[src/rtl/mul8_seq_ctrl_if.sv]
// Operand/result handshake plus the shared 4x4 multiplier hookup for mul8_seq_ctrl.
// slave is the controller side; master is the requester/multiplier side.
interface mul8_seq_ctrl_if;
    logic        in_valid;
    logic        in_ready;
    logic [7:0]  a;
    logic [7:0]  b;
    logic        out_valid;
    logic        out_ready;
    logic [15:0] p;
    logic        busy;
    logic [3:0]  mul_a;
    logic [3:0]  mul_b;
    logic [7:0]  mul_m;

    modport master (
        output in_valid, a, b, out_ready, mul_m,
        input  in_ready, out_valid, p, busy, mul_a, mul_b
    );

    modport slave (
        input  in_valid, a, b, out_ready, mul_m,
        output in_ready, out_valid, p, busy, mul_a, mul_b
    );
endinterface

[src/rtl/mul8_seq_ctrl.sv]
// Unsigned 8x8 multiply built from four passes through one shared external 4x4 multiplier.
// Partial products are shifted and summed into a 16-bit accumulator, result on valid/ready.
module mul8_seq_ctrl #(
    parameter int unsigned PIPE_MUL = 0
) (
    input logic           clk,
    input logic           rst_n,
    mul8_seq_ctrl_if.slave bus
);

    typedef enum logic [1:0] {StIdle, StMul, StWait, StDone} state_e;

    state_e      state_q;
    logic [7:0]  a_q;
    logic [7:0]  b_q;
    logic [1:0]  step_q;
    logic [15:0] acc_q;
    logic [15:0] pp_q;
    logic [15:0] p_q;
    logic        in_ready_q;
    logic        out_valid_q;
    logic        busy_q;
    logic [3:0]  mul_a_q;
    logic [3:0]  mul_b_q;

    logic [15:0] term;
    logic [15:0] acc_sum;
    logic [1:0]  step_nxt;
    logic [3:0]  mul_a_nxt;
    logic [3:0]  mul_b_nxt;

    // Step bit 0 selects the high multiplicand nibble, bit 1 the high multiplier nibble.
    always_comb begin
        term = 16'h0000;
        case (step_q)
            2'd0:    term = {8'h00, bus.mul_m};
            2'd1,
            2'd2:    term = {4'h0, bus.mul_m, 4'h0};
            default: term = {bus.mul_m, 8'h00};
        endcase
        acc_sum   = acc_q + ((PIPE_MUL != 0) ? pp_q : term);
        step_nxt  = step_q + 2'd1;
        mul_a_nxt = step_nxt[0] ? a_q[7:4] : a_q[3:0];
        mul_b_nxt = step_nxt[1] ? b_q[7:4] : b_q[3:0];
    end

    always_ff @(posedge clk or negedge rst_n) begin
        if (!rst_n) begin
            state_q     <= StIdle;
            a_q         <= 8'h00;
            b_q         <= 8'h00;
            step_q      <= 2'd0;
            acc_q       <= 16'h0000;
            pp_q        <= 16'h0000;
            p_q         <= 16'h0000;
            in_ready_q  <= 1'b1;
            out_valid_q <= 1'b0;
            busy_q      <= 1'b0;
            mul_a_q     <= 4'h0;
            mul_b_q     <= 4'h0;
        end else begin
            case (state_q)
                StIdle: begin
                    if (bus.in_valid) begin
                        a_q        <= bus.a;
                        b_q        <= bus.b;
                        acc_q      <= 16'h0000;
                        pp_q       <= 16'h0000;
                        step_q     <= 2'd0;
                        mul_a_q    <= bus.a[3:0];
                        mul_b_q    <= bus.b[3:0];
                        in_ready_q <= 1'b0;
                        busy_q     <= 1'b1;
                        state_q    <= StMul;
                    end
                end
                StMul: begin
                    // In pipelined mode acc_sum adds the previous step's registered term.
                    acc_q  <= acc_sum;
                    pp_q   <= term;
                    step_q <= step_nxt;
                    if (step_q == 2'd3) begin
                        mul_a_q <= 4'h0;
                        mul_b_q <= 4'h0;
                        if (PIPE_MUL != 0) begin
                            state_q <= StWait;
                        end else begin
                            p_q         <= acc_sum;
                            out_valid_q <= 1'b1;
                            state_q     <= StDone;
                        end
                    end else begin
                        mul_a_q <= mul_a_nxt;
                        mul_b_q <= mul_b_nxt;
                    end
                end
                StWait: begin
                    acc_q       <= acc_sum;
                    p_q         <= acc_sum;
                    out_valid_q <= 1'b1;
                    state_q     <= StDone;
                end
                StDone: begin
                    if (bus.out_ready) begin
                        out_valid_q <= 1'b0;
                        in_ready_q  <= 1'b1;
                        busy_q      <= 1'b0;
                        state_q     <= StIdle;
                    end
                end
                default: state_q <= StIdle;
            endcase
        end
    end

    assign bus.in_ready  = in_ready_q;
    assign bus.out_valid = out_valid_q;
    assign bus.p         = p_q;
    assign bus.busy      = busy_q;
    assign bus.mul_a     = mul_a_q;
    assign bus.mul_b     = mul_b_q;

endmodule

[src/flat_wrapper.sv]
// flat-port wrapper written by rule: the top's interface ports become plain ports
module mul8_seq_ctrl_flat 
#(
    parameter int unsigned PIPE_MUL = 0
)
  (clk, rst_n, bus_in_valid, bus_a, bus_b, bus_out_ready, bus_mul_m, bus_in_ready, bus_out_valid, bus_p, bus_busy, bus_mul_a, bus_mul_b);
  mul8_seq_ctrl_if bus_i ();
  input logic clk;
  input logic rst_n;
  input wire logic [$bits(bus_i.in_valid)-1:0] bus_in_valid;
  input wire logic [$bits(bus_i.a)-1:0] bus_a;
  input wire logic [$bits(bus_i.b)-1:0] bus_b;
  input wire logic [$bits(bus_i.out_ready)-1:0] bus_out_ready;
  input wire logic [$bits(bus_i.mul_m)-1:0] bus_mul_m;
  output wire logic [$bits(bus_i.in_ready)-1:0] bus_in_ready;
  output wire logic [$bits(bus_i.out_valid)-1:0] bus_out_valid;
  output wire logic [$bits(bus_i.p)-1:0] bus_p;
  output wire logic [$bits(bus_i.busy)-1:0] bus_busy;
  output wire logic [$bits(bus_i.mul_a)-1:0] bus_mul_a;
  output wire logic [$bits(bus_i.mul_b)-1:0] bus_mul_b;
  assign bus_i.in_valid = bus_in_valid;
  assign bus_i.a = bus_a;
  assign bus_i.b = bus_b;
  assign bus_i.out_ready = bus_out_ready;
  assign bus_i.mul_m = bus_mul_m;
  assign bus_in_ready = bus_i.in_ready;
  assign bus_out_valid = bus_i.out_valid;
  assign bus_p = bus_i.p;
  assign bus_busy = bus_i.busy;
  assign bus_mul_a = bus_i.mul_a;
  assign bus_mul_b = bus_i.mul_b;
  mul8_seq_ctrl #(.PIPE_MUL(PIPE_MUL)) u_core (.clk(clk), .rst_n(rst_n), .bus(bus_i));
endmodule
[config.mk]
export PLATFORM = asap7
export DESIGN_NAME = mul8_seq_ctrl_flat
export DESIGN_NICKNAME = d
export VERILOG_FILES = /design/src/rtl/mul8_seq_ctrl_if.sv /design/src/rtl/mul8_seq_ctrl.sv /design/src/flat_wrapper.sv
export SDC_FILE = /design/constraint.sdc
export NUM_CORES = 1
export LEC_CHECK = 0
export BUFFER_PORTS_ARGS = -buffer_cell BUFx2_ASAP7_75t_R
export CAP_MARGIN = 20
export CORE_ASPECT_RATIO = 1.2
export CORE_MARGIN = 2
export CORE_UTILIZATION = 35
export CORNER = BC
export CTS_CLUSTER_SIZE = 12
export DETAILED_ROUTE_END_ITERATION = 8
export GPL_ROUTABILITY_DRIVEN = 1
export PLACE_DENSITY = 0.53
export SLEW_MARGIN = 10
export SYNTH_ARGS = -nofsm -noshare
export SYNTH_HDL_FRONTEND = slang
export SYNTH_SLANG_ARGS = --single-unit
[constraint.sdc]
# times in ps, capacitances in fF
create_clock -name clk -period 810 [get_ports clk]
set_input_delay 162 -clock clk [delete_from_list [all_inputs] [get_ports clk]]
set_output_delay 162 -clock clk [all_outputs]
set_load 2 [all_outputs]
## Yosys cells after proc, flatten, opt, wreduce, memory -nomap -nowiden

Cells that the tools add are included.
Widths: inputs -> output; s select.

| storage, ports and cells | value |
|---|---|
| bits in registers | 63 |
| input bits | 28 |
| logic and storage cells | 65 |

| cells by class | value |
|---|---|
| $add $sub $neg | 2 |
| equality and inequality tests | 9 |
| multiplexer cells | 27 |
| reduce and logical (&&, ||, !) cells | 16 |

Operator list:

| kind | count |
|---|---|
| $pmux 16 s2 | 3 |
| $mux 16 | 2 |
| $mux 4 | 6 |
| $add 16x16->16 | 1 |
| $pmux 4 s2 | 2 |
| $reduce_and 3->1 | 3 |
| $eq 2x2->1 const B | 4 |
| $mux 2 | 4 |
| $pmux 2 s4 | 1 |
| $reduce_and 2->1 | 4 |
| $reduce_bool 2->1 | 4 |
| $mux 1 | 5 |
| $eq 2x1->1 const B | 2 |
| $logic_not 2->1 | 2 |
| $ne 2x2->1 const B | 2 |
| $pmux 1 s2 | 2 |
| $pmux 2 s2 | 1 |
| $reduce_or 2->1 | 2 |
| $pmux 1 s3 | 1 |
| $reduce_bool 3->1 | 1 |
| $add 2x1->2 const B | 1 |
| $ne 2x1->1 const B | 1 |

## Longest topological paths before layout

Gate-level depths: netlist of run 1.

| logic depth | value |
|---|---|
| depth in word-level cells | 6 |
| depth in mapped cells | 12 |

## Worst setup path before layout of run 1

Ideal clock, no wire load.

| path | value |
|---|---|
| path kind | input port to flip-flop |
| from | input port bus_mul_m[0] |
| to | register u_core.p_q[15] (netlist: u_core.bus.p[15]) |
| setup time | 5.9 ps |
| arrival time | 368.7 ps |
| required time | 804.1 ps |
| path slack | 435.3 ps |
| stages | 9 |
| buffers on the path | 0 |
| path through | INVx1 OR4x1 OA211x2 AO211x2 OR5x1 AND4x2 OA21x2 OR3x1 OA211x2 |

| between the ends | value |
|---|---|
| word-level cells in the longest chain between the ends | 4 |

RTL lines:

| what | RTL line | text |
|---|---|---|
| start: declaration | flat_wrapper.sv:14 | `input wire logic [$bits(bus_i.mul_m)-1:0] bus_mul_m;` |
| $pmux 16 s2 * | mul8_seq_ctrl.sv:35 | `case (step_q)` |
| $add 16x16->16 * | mul8_seq_ctrl.sv:41 | `acc_sum = acc_q + ((PIPE_MUL != 0) ? pp_q : term);` |
| $mux 16 | mul8_seq_ctrl.sv:82 | `if (step_q == 2'd3) begin` |
| $pmux 16 s2 * | mul8_seq_ctrl.sv:62 | `case (state_q)` |
| end signal: assignment | mul8_seq_ctrl.sv:88 | `p_q <= acc_sum;` |
| end signal: assignment | mul8_seq_ctrl.sv:99 | `p_q <= acc_sum;` |
| end: declaration | mul8_seq_ctrl.sv:19 | `logic [15:0] p_q;` |

Every way passes the cells marked *; elsewhere a longest branch is shown, timed or not. The select of a mux whose other input is x is not followed.
A chain may end at the register's enable or synchronous reset.

## Final worst setup path of run 1

| path | value |
|---|---|
| from | register u_core.step_q[1] |
| to | register u_core.p_q[12] (netlist: u_core.bus.p[12]) |

| between the ends | value |
|---|---|
| word-level cells in the longest chain between the ends | 6 |
| elaborated cells on any way between the ends | 11 |
| those cells by class | add/sub: 1; eq/ne: 4; mux: 3; reduce/logical: 3 |

RTL lines:

| what | RTL line | text |
|---|---|---|
| start: declaration | mul8_seq_ctrl.sv:16 | `logic [1:0] step_q;` |
| start signal: assignment | mul8_seq_ctrl.sv:81 | `step_q <= step_nxt;` |
| $eq 2x1->1 / $eq 2x2->1 (equally long branches) | mul8_seq_ctrl.sv:35 |  |
| $reduce_or 2->1 | mul8_seq_ctrl.sv:35 |  |
| $pmux 16 s2 | mul8_seq_ctrl.sv:35 |  |
| $add 16x16->16 | mul8_seq_ctrl.sv:41 |  |
| $mux 16 | mul8_seq_ctrl.sv:82 |  |
| $pmux 16 s2 | mul8_seq_ctrl.sv:62 |  |

Parallel ways exist; a longest one is shown, timed or not. The select of a mux whose other input is x is not followed.

==> summary.txt, run 1 <==
Run status
  – Outcome: finished clean

Logic synthesis
  – Syn_area_per_cell: 0.137 um2
  – Ys async rst share: 100%
  – Post-Syn Area: 63.1 um2
  – #FFs+latches synth: 63
  – Sequential element share of the synthesized area: 37.9%
  – Post-synthesis instance total: 460
  – Main synth FF type: DFFASRHQNx1
  – Netlist cell types: 42
  – Synth warnings: 1

Clock network
  – Cts bufs inserted: 9
  – Hold Buf Count CTS: 0
  – H-Tree Depth: 3
  – CTS tree: built
  – Clk root buf: BUFx4
  – # clock sinks: 63
  – Clk buf depth: 2
  – Worst skew pair latency: 48 ps
  – Clk slew on worst S/H paths: 17 ps
  – Postcts setup bufs: 0
  – PostCTS Resize Cnt: 0

Die
  – Row count: 53
  – Core area: 174 um2
  – Die Y: 18.7 um
  – Initial Util: 36.3%
  – Die ar.: 304 um2
  – Ports: 55
  – Die Width: 16.3 um

Critical path
  – Data required, critical path: 845 ps
  – Worst-path maximum fanout: 27
  – WP data arrival: 410 ps
  – Crit start category: register
  – Crit Path Class: reg -> reg
  – CP endpoint kind: register

STA
  – Skew final: 3.00 ps
  – F_max: 2.66 GHz
  – Slew Viols, Final: 0
  – Min Hold Slack: 39.1 ps
  – Finish-stage setup viols: 0
  – Setup TNS: 0 ps
  – Tcrit/Tclk final: 46.4%
  – Post-route minimum period: 376 ps
  – Max_slew headroom: 35.2%
  – Least-Margin Pin Slew: 207 ps
  – RSZ-0062 raised after global routing: false
  – Final Hold Fails: 0

Route
  – DR WL/cell: 2.08 um
  – DRT Pass-1 Iters: 4
  – Routed wl M3: 693 um
  – Routed Antenna Nets: 0
  – DRT Wirelength: 1410 um
  – M2 WL: 560 um
  – 1st-iter DRT viols: 100
  – Via count: 4489
  – WL M4: 109 um
  – Drc violations: 0
  – Vias per cell: 6.63

Pwr
  – Worst vdd ir: 0.00274 V
  – Leakage power: 0.0373 uW
  – P per Cell Area: 14900 mW/mm2

Global routing
  – Pin count of the biggest net entering global routing: 64
  – Total routing usage reported by global routing: 5.69%
  – First-pass GRT wire length: 2210 um
  – Vias in the first global route: 4257
  – Grt ovf: 0

Finish
  – Filler instances: 937
  – Synth-to-Final Area Change: 15.4%
  – Fin nets: 595
  – Commonest non-fill, non-tap cells in the layout: 63 x DFFASRHQNx1, 63 x TIEHIx1, 55 x INVx1, 55 x BUFx2, 35 x AO21x1
  – Share of cells above drive strength 1: 34.7%
  – Number of antenna diodes: 0

Hold path
  – Hold Crit Class: reg -> reg

Flow run
  – Number of max-cap violations: 0

Placed design
  – GP Congestion: 0.589
  – Final HPWL DP: 1070 um
  – IO buf count: 54
[layout make-up]
cell class,count,area [um2],area share (%)
Timing Repair Buffer,55,4.02,5.53
Sequential cell,63,23.9,32.8
Tap cell,106,3.09,4.25
Tie cell,63,2.76,3.79
Clock buffer,12,1.46,2.00
Multi-Input combinational cell,317,34.7,47.6
Clock inverter,4,0.321,0.441
Inverter,57,2.57,3.53
[cells in the mapped netlist (3+ instances only)]
library cell   n  area share, %
OR3x1         26            3.6
OA211x2       13            2.4
INVx1         55            3.8
OAI22x1        7            1.6
AO32x1         5           0.92
MAJx2          9            1.9
NAND3x1        4            1.0
NOR3x1         3           0.76
BUFx6f         3           0.69
AND3x1        10            1.4
OR2x2         14            1.9
XOR2x2         5            1.3
OAI21x1       13            2.4
BUFx2         16            1.8
DFFASRHQNx1   63             38
NOR2x1        30            4.2
AO22x1         5            1.0
OA21x2        32            5.2
AO21x1        35            4.9
OR4x1          4           0.65
AOI21x1        9            1.7
AND2x2        16            2.2
NAND2x1       30            4.2
AND4x1         4           0.65
XNOR2x2       28            7.1
[critical path, stage by stage (launching register included)]
cell and delay [ps]:
DFFASRHQNx1 116, NAND2x1 41, OR3x1 32, FAx1 24, AND4x1 29, AOI21x1 11
OA31x2 21, OA211x2 29, OA21x2 20, XNOR2x2 20, AO21x1 13
[cells by family (layout without fill, tap and decap cells)]
kind of cell | count (synthesis) | after routing | synth area share [%]
AO/OA/AOI/OAI | 130 | 130 | 23.2
XOR/XNOR | 33 | 33 | 8.39
adder cells (fa/ha/maj) | 10 | 10 | 2.20
buffers and inverters | 79 | 128 | 7.08
flip-flops | 63 | 63 | 37.9
other | 1 | 63 | 0.0694
AND/OR/NAND/NOR | 144 | 144 | 21.2
[flip-flops by register name, indices dropped and copies added, names as in the netlist]
name,cells
u_core.bus.busy,1
u_core.bus.in_ready,1
u_core.acc_q,16
u_core.step_q,2
u_core.state_q,2
u_core.a_q,8
u_core.bus.mul_a,4
u_core.bus.out_valid,1
u_core.bus.mul_b,4
u_core.bus.p,16
u_core.b_q,8
[per-stage QoR]
stage                     total power [uW]  instance area [um2]  utilization (%)  setup WS (ps)  instances
after floorplan                        915                 65.8                -            435        522
after global placement                 998                 71.0             40.8            406        661
after detailed placement              1000                 71.0             40.8            402        661
after CTS                             1090                 72.8             41.9            434        677
after global routing                  1130                 72.8             41.9            421        677
final                                 1090                 72.8             41.9            434        677
[where the power goes]
part           internal, uW  switching, uW  total [uW]
clock                  47.4           46.1        93.6
combinational           369            343         711
sequential              211           70.9         282
total                   627            460        1090
[per-layer routing]
metal  track usage (%)  up-vias  part of all wire (%)
M1                   -     1704                     -
M4                2.07       40                   7.8
M2                12.2     2544                    40
M3                11.6      201                    49
M7                   0        -                     0
M5                1.82        0                   3.1
M6                   0        0                     0
[worst paths after layout]
| path | slack [ps] | endpoint | from | cells after the start |
|---|---|---|---|---|
| max in group asynchronous | 599 | u_core.bus.in_ready | rst_n | 2 |
| min reg2reg | 39 | u_core.bus.p[5] | u_core.bus.p[5] | 1 |
| max | 434 | u_core.bus.p[12] | u_core.step_q[1] | 10 |
| min in group asynchronous | 147 | u_core.bus.p[13] | rst_n | 2 |
| min | 39 | u_core.bus.p[5] | u_core.bus.p[5] | 1 |
| max reg2reg | 434 | u_core.bus.p[12] | u_core.step_q[1] | 10 |
(Power assumes the default switching activity.)
==> run 2: changes to the inputs <==
Clock period 810 ps to 380 ps, I/O delays scaled along.
==> run 2 against run 1 <==
  * First-iteration DRC count up 66%
  * Register-to-register slack worse by 370 ps
  * Sequential power up 100%
  * Clock skew decreased by 0.33 ps
  * Power rose by 120%
  * Combinational power rose by 120%
  * Largest power group unchanged
  * Highest routed layer unchanged
==> summary.txt, run 2 (synthesis gave the netlist of run 1 again) <==
Pwr
  – Worst vdd ir: 0.00565 V (+110%)
  – Comb power frac: 66.5% (+1.0 points)
  – Switching Power: 987 uW (+110%)
  – Net Sw Frac: 42.0% (-0.33 points)
  – Leakage power: 0.0382 uW (+2.2%)
  – Clock network power share: 9.3% (+0.7 points)
  – Seq pwr share: 24.2% (-1.7 points)
  – P per Cell Area: 31900 mW/mm2 (+110%)
  – Int Pwr: 1360 uW (+120%)

STA
  – F_max: 3.22 GHz (+21%)
  – Least-Margin Pin Slew: 207 ps (-0.130 ps)
  – Worst setup margin: 69.1 ps (-365 ps)
  – Tcrit/Tclk final: 81.8% (+35 points)
  – Post-route minimum period: 311 ps (-64.8 ps)
  – Max_slew headroom: 35.3% (+0.041 points)
  – Skew final: 2.67 ps (-0.331 ps)
  – Final Hold Fails: 0 (unchanged)
  – Setup TNS: 0 ps (unchanged)
  – Slew Viols, Final: 0 (unchanged)
  – RSZ-0062 raised after global routing: false
  – Finish-stage setup viols: 0 (unchanged)

Finish
  – Commonest non-fill, non-tap cells in the layout: 63 x DFFASRHQNx1, 63 x TIEHIx1, 55 x INVx1, 54 x BUFx2, 35 x AO21x1
  – Synth-to-Final Area Change: 16.9%
  – Fin nets: 603 (+1.3%)
  – Number of antenna diodes: 0 (unchanged)
  – Fin util: 42.4% (+0.53 points)
  – Share of cells above drive strength 1: 35.6% (+0.90 points)

Clock network
  – CTS tree: built
  – H-Tree Depth: 3 (unchanged)
  – Clk buf depth: 2 (unchanged)
  – Hold Buf Count CTS: 0 (unchanged)
  – PostCTS Resize Cnt: 0 (unchanged)
  – Clk slew on worst S/H paths: 17 ps (about the same)
  – # clock sinks: 63 (unchanged)
  – Worst skew pair latency: 47 ps (about the same)
  – Cts bufs inserted: 9 (unchanged)
  – Clk root buf: BUFx4
  – Postcts setup bufs: 0 (unchanged)

Die
  – Die Y: 18.7 um (unchanged)
  – Die ar.: 304 um2 (unchanged)
  – Row count: 53 (unchanged)
  – Core area: 174 um2 (unchanged)
  – Die Width: 16.3 um (unchanged)
  – Initial Util: 36.3% (unchanged)
  – Ports: 55 (unchanged)

Placed design
  – GP Congestion: 0.592 (+0.53%)
  – Final HPWL DP: 1090 um (+2.6%)
  – IO buf count: 54 (unchanged)
  – Dpl ws: 59.8 ps (-342 ps)

Global routing
  – Grt ovf: 0 (unchanged)
  – Vias in the first global route: 4269 (+0.28%)
  – First-pass GRT wire length: 2200 um (about the same)
  – Pin count of the biggest net entering global routing: 41 (-36%)
  – Total routing usage reported by global routing: 5.71% (+0.026 points)

Hold path
  – Hold Path End: u_core.bus.p[6]
  – Hold Crit Class: reg -> reg
  – Hold path depth: 1 (unchanged)
  – Min-delay src: u_core.bus.p[6]

Route
  – DRT Wirelength: 1400 um (-0.14%)
  – Drc violations: 0 (unchanged)
  – Via count: 4495 (+0.13%)
  – DR WL/cell: 2.05 um (-1.3%)
  – 1st-iter DRT viols: 166 (+66%)
  – DRT Pass-1 Iters: 3 (-1)
  – Routed Antenna Nets: 0 (unchanged)
  – Vias per cell: 6.56 (-1.0%)

Critical path
  – Crit-path slowest cell: DFFASRHQNx1
  – Max incr delay on CP: 60 ps (-57 ps)
  – Data required, critical path: 423 ps (-422 ps)
  – Critical path cell sequence: BUFx3 > AND3x1 > NOR2x1 > OA211x2 > AO211x2 > OR5x1 > AND4x2 > OA21x2 > OR3x1 > OA211x2
  – Worst-path maximum fanout: 15 (-44%)
  – Worst reg2reg endpoint: u_core.bus.p[15]
  – Reg-to-reg startpoint: u_core.step_q[0]
  – WP data arrival: 354 ps (-56 ps)
  – Most used cell along the critical path: OA211x2
  – Crit start category: register
  – R2R setup slack: 69 ps (-365 ps)
  – Cells on worst reg2reg path: 10 (unchanged)
  – Crit Path Class: reg -> reg
  – CP endpoint kind: register

Flow run
  – Number of max-cap violations: 0 (unchanged)

Run status
  – Outcome: finished clean
==> run 2: changes by cell type in the layout (fill, tap and decap cells not counted), sizes merged <==
cell | before | now
INV | 61 | 60
BUF | 67 | 76
==> run 2: worst max-delay path, delay by kind of cell, from the launching register on <==
kind	cells	cell delay, ps
simple gates	5	112
flops	1	60
buf+inv	1	31
compound gates	4	99
==> run 2: worst max path at each step <==
stage                                start                to  cells after the start  slack [ps]
after CTS                 u_core.step_q[0]  u_core.bus.p[15]                     10          70
after global routing      u_core.step_q[0]  u_core.bus.p[15]                     10          61
final                     u_core.step_q[0]  u_core.bus.p[15]                     10          69
after floorplan               bus_mul_m[0]  u_core.bus.p[15]                      9          91
after detailed placement      bus_mul_m[0]  u_core.bus.p[15]                     10          60
after global placement        bus_mul_m[0]  u_core.bus.p[12]                     11          62
==> run 2: per-layer routing <==
layer  track usage [%]  wire length [um]  up-vias
M7                   0                 0        -
M6                   0                 0        0
M5                1.83                43        0
M4                2.11               131       45
M3                12.3               707      225
M2                11.5               522     2505
M1                   -                 -     1720
==> run 2: through the flow <==
step / hold WS (ps) / cell area (um2) / instances / power (uW)
CTS: 37.5 / 73.7 / 685 / 2370
global route: 35.4 / 73.7 / 685 / 2440
floorplan: 37.4 / 65.8 / 522 / 1950
finish: 38.9 / 73.7 / 685 / 2350
detailed placement: 39.2 / 71.7 / 669 / 2150
global placement: 38.7 / 71.7 / 669 / 2140
==> run 2: cell type report <==
type / count / area [um2]
Timing Repair Buffer: 63 / 4.72
Fill cell: 898 / 100
Tie cell: 63 / 2.76
Clock buffer: 13 / 1.74
Sequential cell: 63 / 23.9
Inverter: 57 / 2.57
Multi-Input combinational cell: 317 / 34.7
Tap cell: 106 / 3.09
Clock inverter: 3 / 0.262
==> run 2: power groups by stage <==
stage          clock (uW)  combinational (uW)  sequential (uW)
6_report              219                1560              568
5_1_grt               231                1640              577
4_1_cts               223                1580              569
3_5_place_dp            0                1570              575
3_3_place_gp            0                1570              575
2_1_floorplan           0                1410              542
==> run 3: changes to the inputs <==
Settings changed: PLACE_DENSITY 0.53 to 0.55.
Clock period 380 ps to 285 ps, I/O delays scaled along.
==> run 3 against run 2 <==
  * Clock power rose by 18%
  * Worst setup slack lost 67 ps
  * Die area unchanged
  * Sequential share of layout area down 1.1 points
  * Hold slack got worse by 19 ps
  * Core utilization grew 1.5 points
==> summary.txt, run 3 (synthesis gave the netlist of run 1 again) <==
Clock network
  – Hold Buf Count CTS: 0 (unchanged)
  – Worst skew pair latency: 47 ps (about the same)
  – CTS tree: built
  – H-Tree Depth: 3 (unchanged)
  – Clk root buf: BUFx4
  – Clk buf depth: 2 (unchanged)
  – # clock sinks: 63 (unchanged)
  – Cts bufs inserted: 9 (unchanged)
  – Clk slew on worst S/H paths: 17 ps (about the same)

STA
  – Max_slew headroom: 64.9% (+30 points)
  – Tcrit/Tclk final: 99.2% (+17 points)
  – Skew final: 2.64 ps (-0.0254 ps)
  – Slew Viols, Final: 0 (unchanged)
  – Final Hold Fails: 0 (unchanged)
  – RSZ-0062 raised after global routing: true
  – F_max: 3.54 GHz (+9.9%)
  – Post-route minimum period: 283 ps (-28.1 ps)
  – Finish-stage setup viols: 0 (unchanged)
  – Least-Margin Pin Slew: 112 ps (-94.9 ps)

Critical path
  – R2R setup slack: 2 ps (-67 ps)
  – Crit-path slowest cell: DFFASRHQNx1
  – Worst-path maximum fanout: 6 (-9)
  – Worst reg2reg endpoint: u_core.bus.p[12]
  – Crit start category: register
  – Max incr delay on CP: 52 ps (-7 ps)
  – Cells on worst reg2reg path: 11 (+1)
  – WP data arrival: 317 ps (-37 ps)
  – CP endpoint kind: register
  – Critical path cell sequence: BUFx6f > NAND2x2 > OR3x1 > FAx1 > AND4x1 > AOI21x1 > OA31x2 > OA211x2 > OA21x2 > XNOR2x2 > AO21x1
  – Crit Path Class: reg -> reg
  – Reg-to-reg startpoint: u_core.step_q[1]
  – CP Launch Point: u_core.step_q[1]
  – Data required, critical path: 319 ps (-104 ps)

Flow run
  – Number of max-cap violations: 0 (unchanged)

Global routing
  – Grt ovf: 0 (unchanged)
  – Vias in the first global route: 4324 (+1.3%)
  – First-pass GRT wire length: 2230 um (+1.2%)
  – Pin count of the biggest net entering global routing: 34 (-17%)
  – Total routing usage reported by global routing: 5.75% (+0.038 points)

Hold path
  – Hold path depth: 2 (+1)
  – Hold Crit Class: in -> reg
  – Hold Path End: u_core.b_q[4]
  – Min-delay src: bus_b[4]

Route
  – Routed wl M3: 723 um (+2.3%)
  – Vias per cell: 6.40 (-2.5%)
  – DRT Pass-1 Iters: 3 (unchanged)
  – Drc violations: 0 (unchanged)
  – M2 WL: 541 um (+3.6%)
  – 1st-iter DRT viols: 74 (-55%)
  – Routed Antenna Nets: 0 (unchanged)
  – DR WL/cell: 2.00 um (-2.6%)
  – WL M4: 110 um (-16%)
  – Via count: 4557 (+1.4%)
  – DRT Wirelength: 1420 um (+1.3%)

Run status
  – Outcome: finished clean

Placed design
  – GP Congestion: 0.566 (-4.5%)
  – Final HPWL DP: 1100 um (+0.96%)
  – IO buf count: 54 (unchanged)

Die
  – Ports: 55 (unchanged)
  – Die Width: 16.3 um (unchanged)
  – Row count: 53 (unchanged)
  – Die Y: 18.7 um (unchanged)
  – Initial Util: 36.3% (unchanged)
  – Core area: 174 um2 (unchanged)
  – Die ar.: 304 um2 (unchanged)

Finish
  – Reg area: 23.9 um2 (unchanged)
  – Share of cells above drive strength 1: 38.9% (+3.4 points)
  – Number of antenna diodes: 0 (unchanged)
  – Footprint of the multi-input gates: 34.8 um2 (+0.38%)
  – Commonest non-fill, non-tap cells in the layout: 63 x DFFASRHQNx1, 63 x TIEHIx1, 56 x BUFx2, 55 x INVx1, 35 x AO21x1
  – Fin nets: 630 (+4.5%)
  – Filler instances: 906 (+0.89%)
  – Fin util: 43.8% (+1.5 points)
  – Synth-to-Final Area Change: 20.9%

Pwr
  – Total power: 3230 uW (+37%)
  – P per Cell Area: 42300 mW/mm2 (+33%)
  – Worst vdd ir: 0.00722 V (+28%)
  – Leakage power: 0.0405 uW (+6.0%)
==> run 3: how the worst max path moves through the flow <==
stage / end / slack, ps / cells past startpoint
2_1_floorplan: u_core.bus.p[12] / 0.9 / 12
3_3_place_gp: u_core.bus.p[15] / 3 / 11
3_5_place_dp: u_core.bus.p[15] / -0.5 / 10
4_1_cts: u_core.bus.p[15] / 1 / 10
5_1_grt: u_core.bus.p[15] / -5 / 10
6_report: u_core.bus.p[12] / 2 / 11
==> run 3: through the flow <==
step	hold slack (ps)	setup TNS, ps	setup WS [ps]	area (um2)	cells
after floorplan	31.2	0	0.905	65.8	522
after global placement	38.8	0	2.63	73.6	687
after detailed placement	39.0	-0.549	-0.549	73.6	687
after CTS	18.3	0	1.34	75.7	707
after global routing	16.7	-12.1	-4.81	76.2	712
final	20.3	0	2.17	76.2	712
==> run 3: what timing repair did <==
item                                    CTS  global route
endpoints found under the setup margin    2             5
cloned                                    0             1
resized for setup                         0             3
setup buffers                             4             4
pin swaps                                 0             6
==> run 3: cell type report <==
class                           instances  share of cell area (%)
Clock buffer                           12                    1.84
Sequential cell                        63                    31.3
Timing Repair Buffer                   90                    9.66
Multi-Input combinational cell        317                    45.7
Tie cell                               63                    3.62
Tap cell                              106                    4.06
Clock inverter                          4                   0.440
Inverter                               57                    3.39
==> run 3: report_power, final <==
| group | internal (uW) | switching, uW |
|---|---|---|
| Clock | 127 | 132 |
| Sequential | 598 | 139 |
| Combinational | 1160 | 1070 |
==> run 3: critical path, delay by kind of cell (launching register included) <==
kind            cells  cell delay [ps]
fa+ha+maj           1               22
flops               1               52
buf+inv             1               21
xor+xnor            1               20
simple gates        3               61
compound gates      5               91
==> run 3: metal layers <==
metal | GRT usage, % | share of wire, % | vias to the layer above
M1 | - | - | 1774
M2 | 11.9 | 38 | 2553
M3 | 12.0 | 51 | 193
M4 | 2.07 | 7.7 | 37
M5 | 1.95 | 3.3 | 0
M6 | 0 | 0 | 0
M7 | 0 | 0 | -
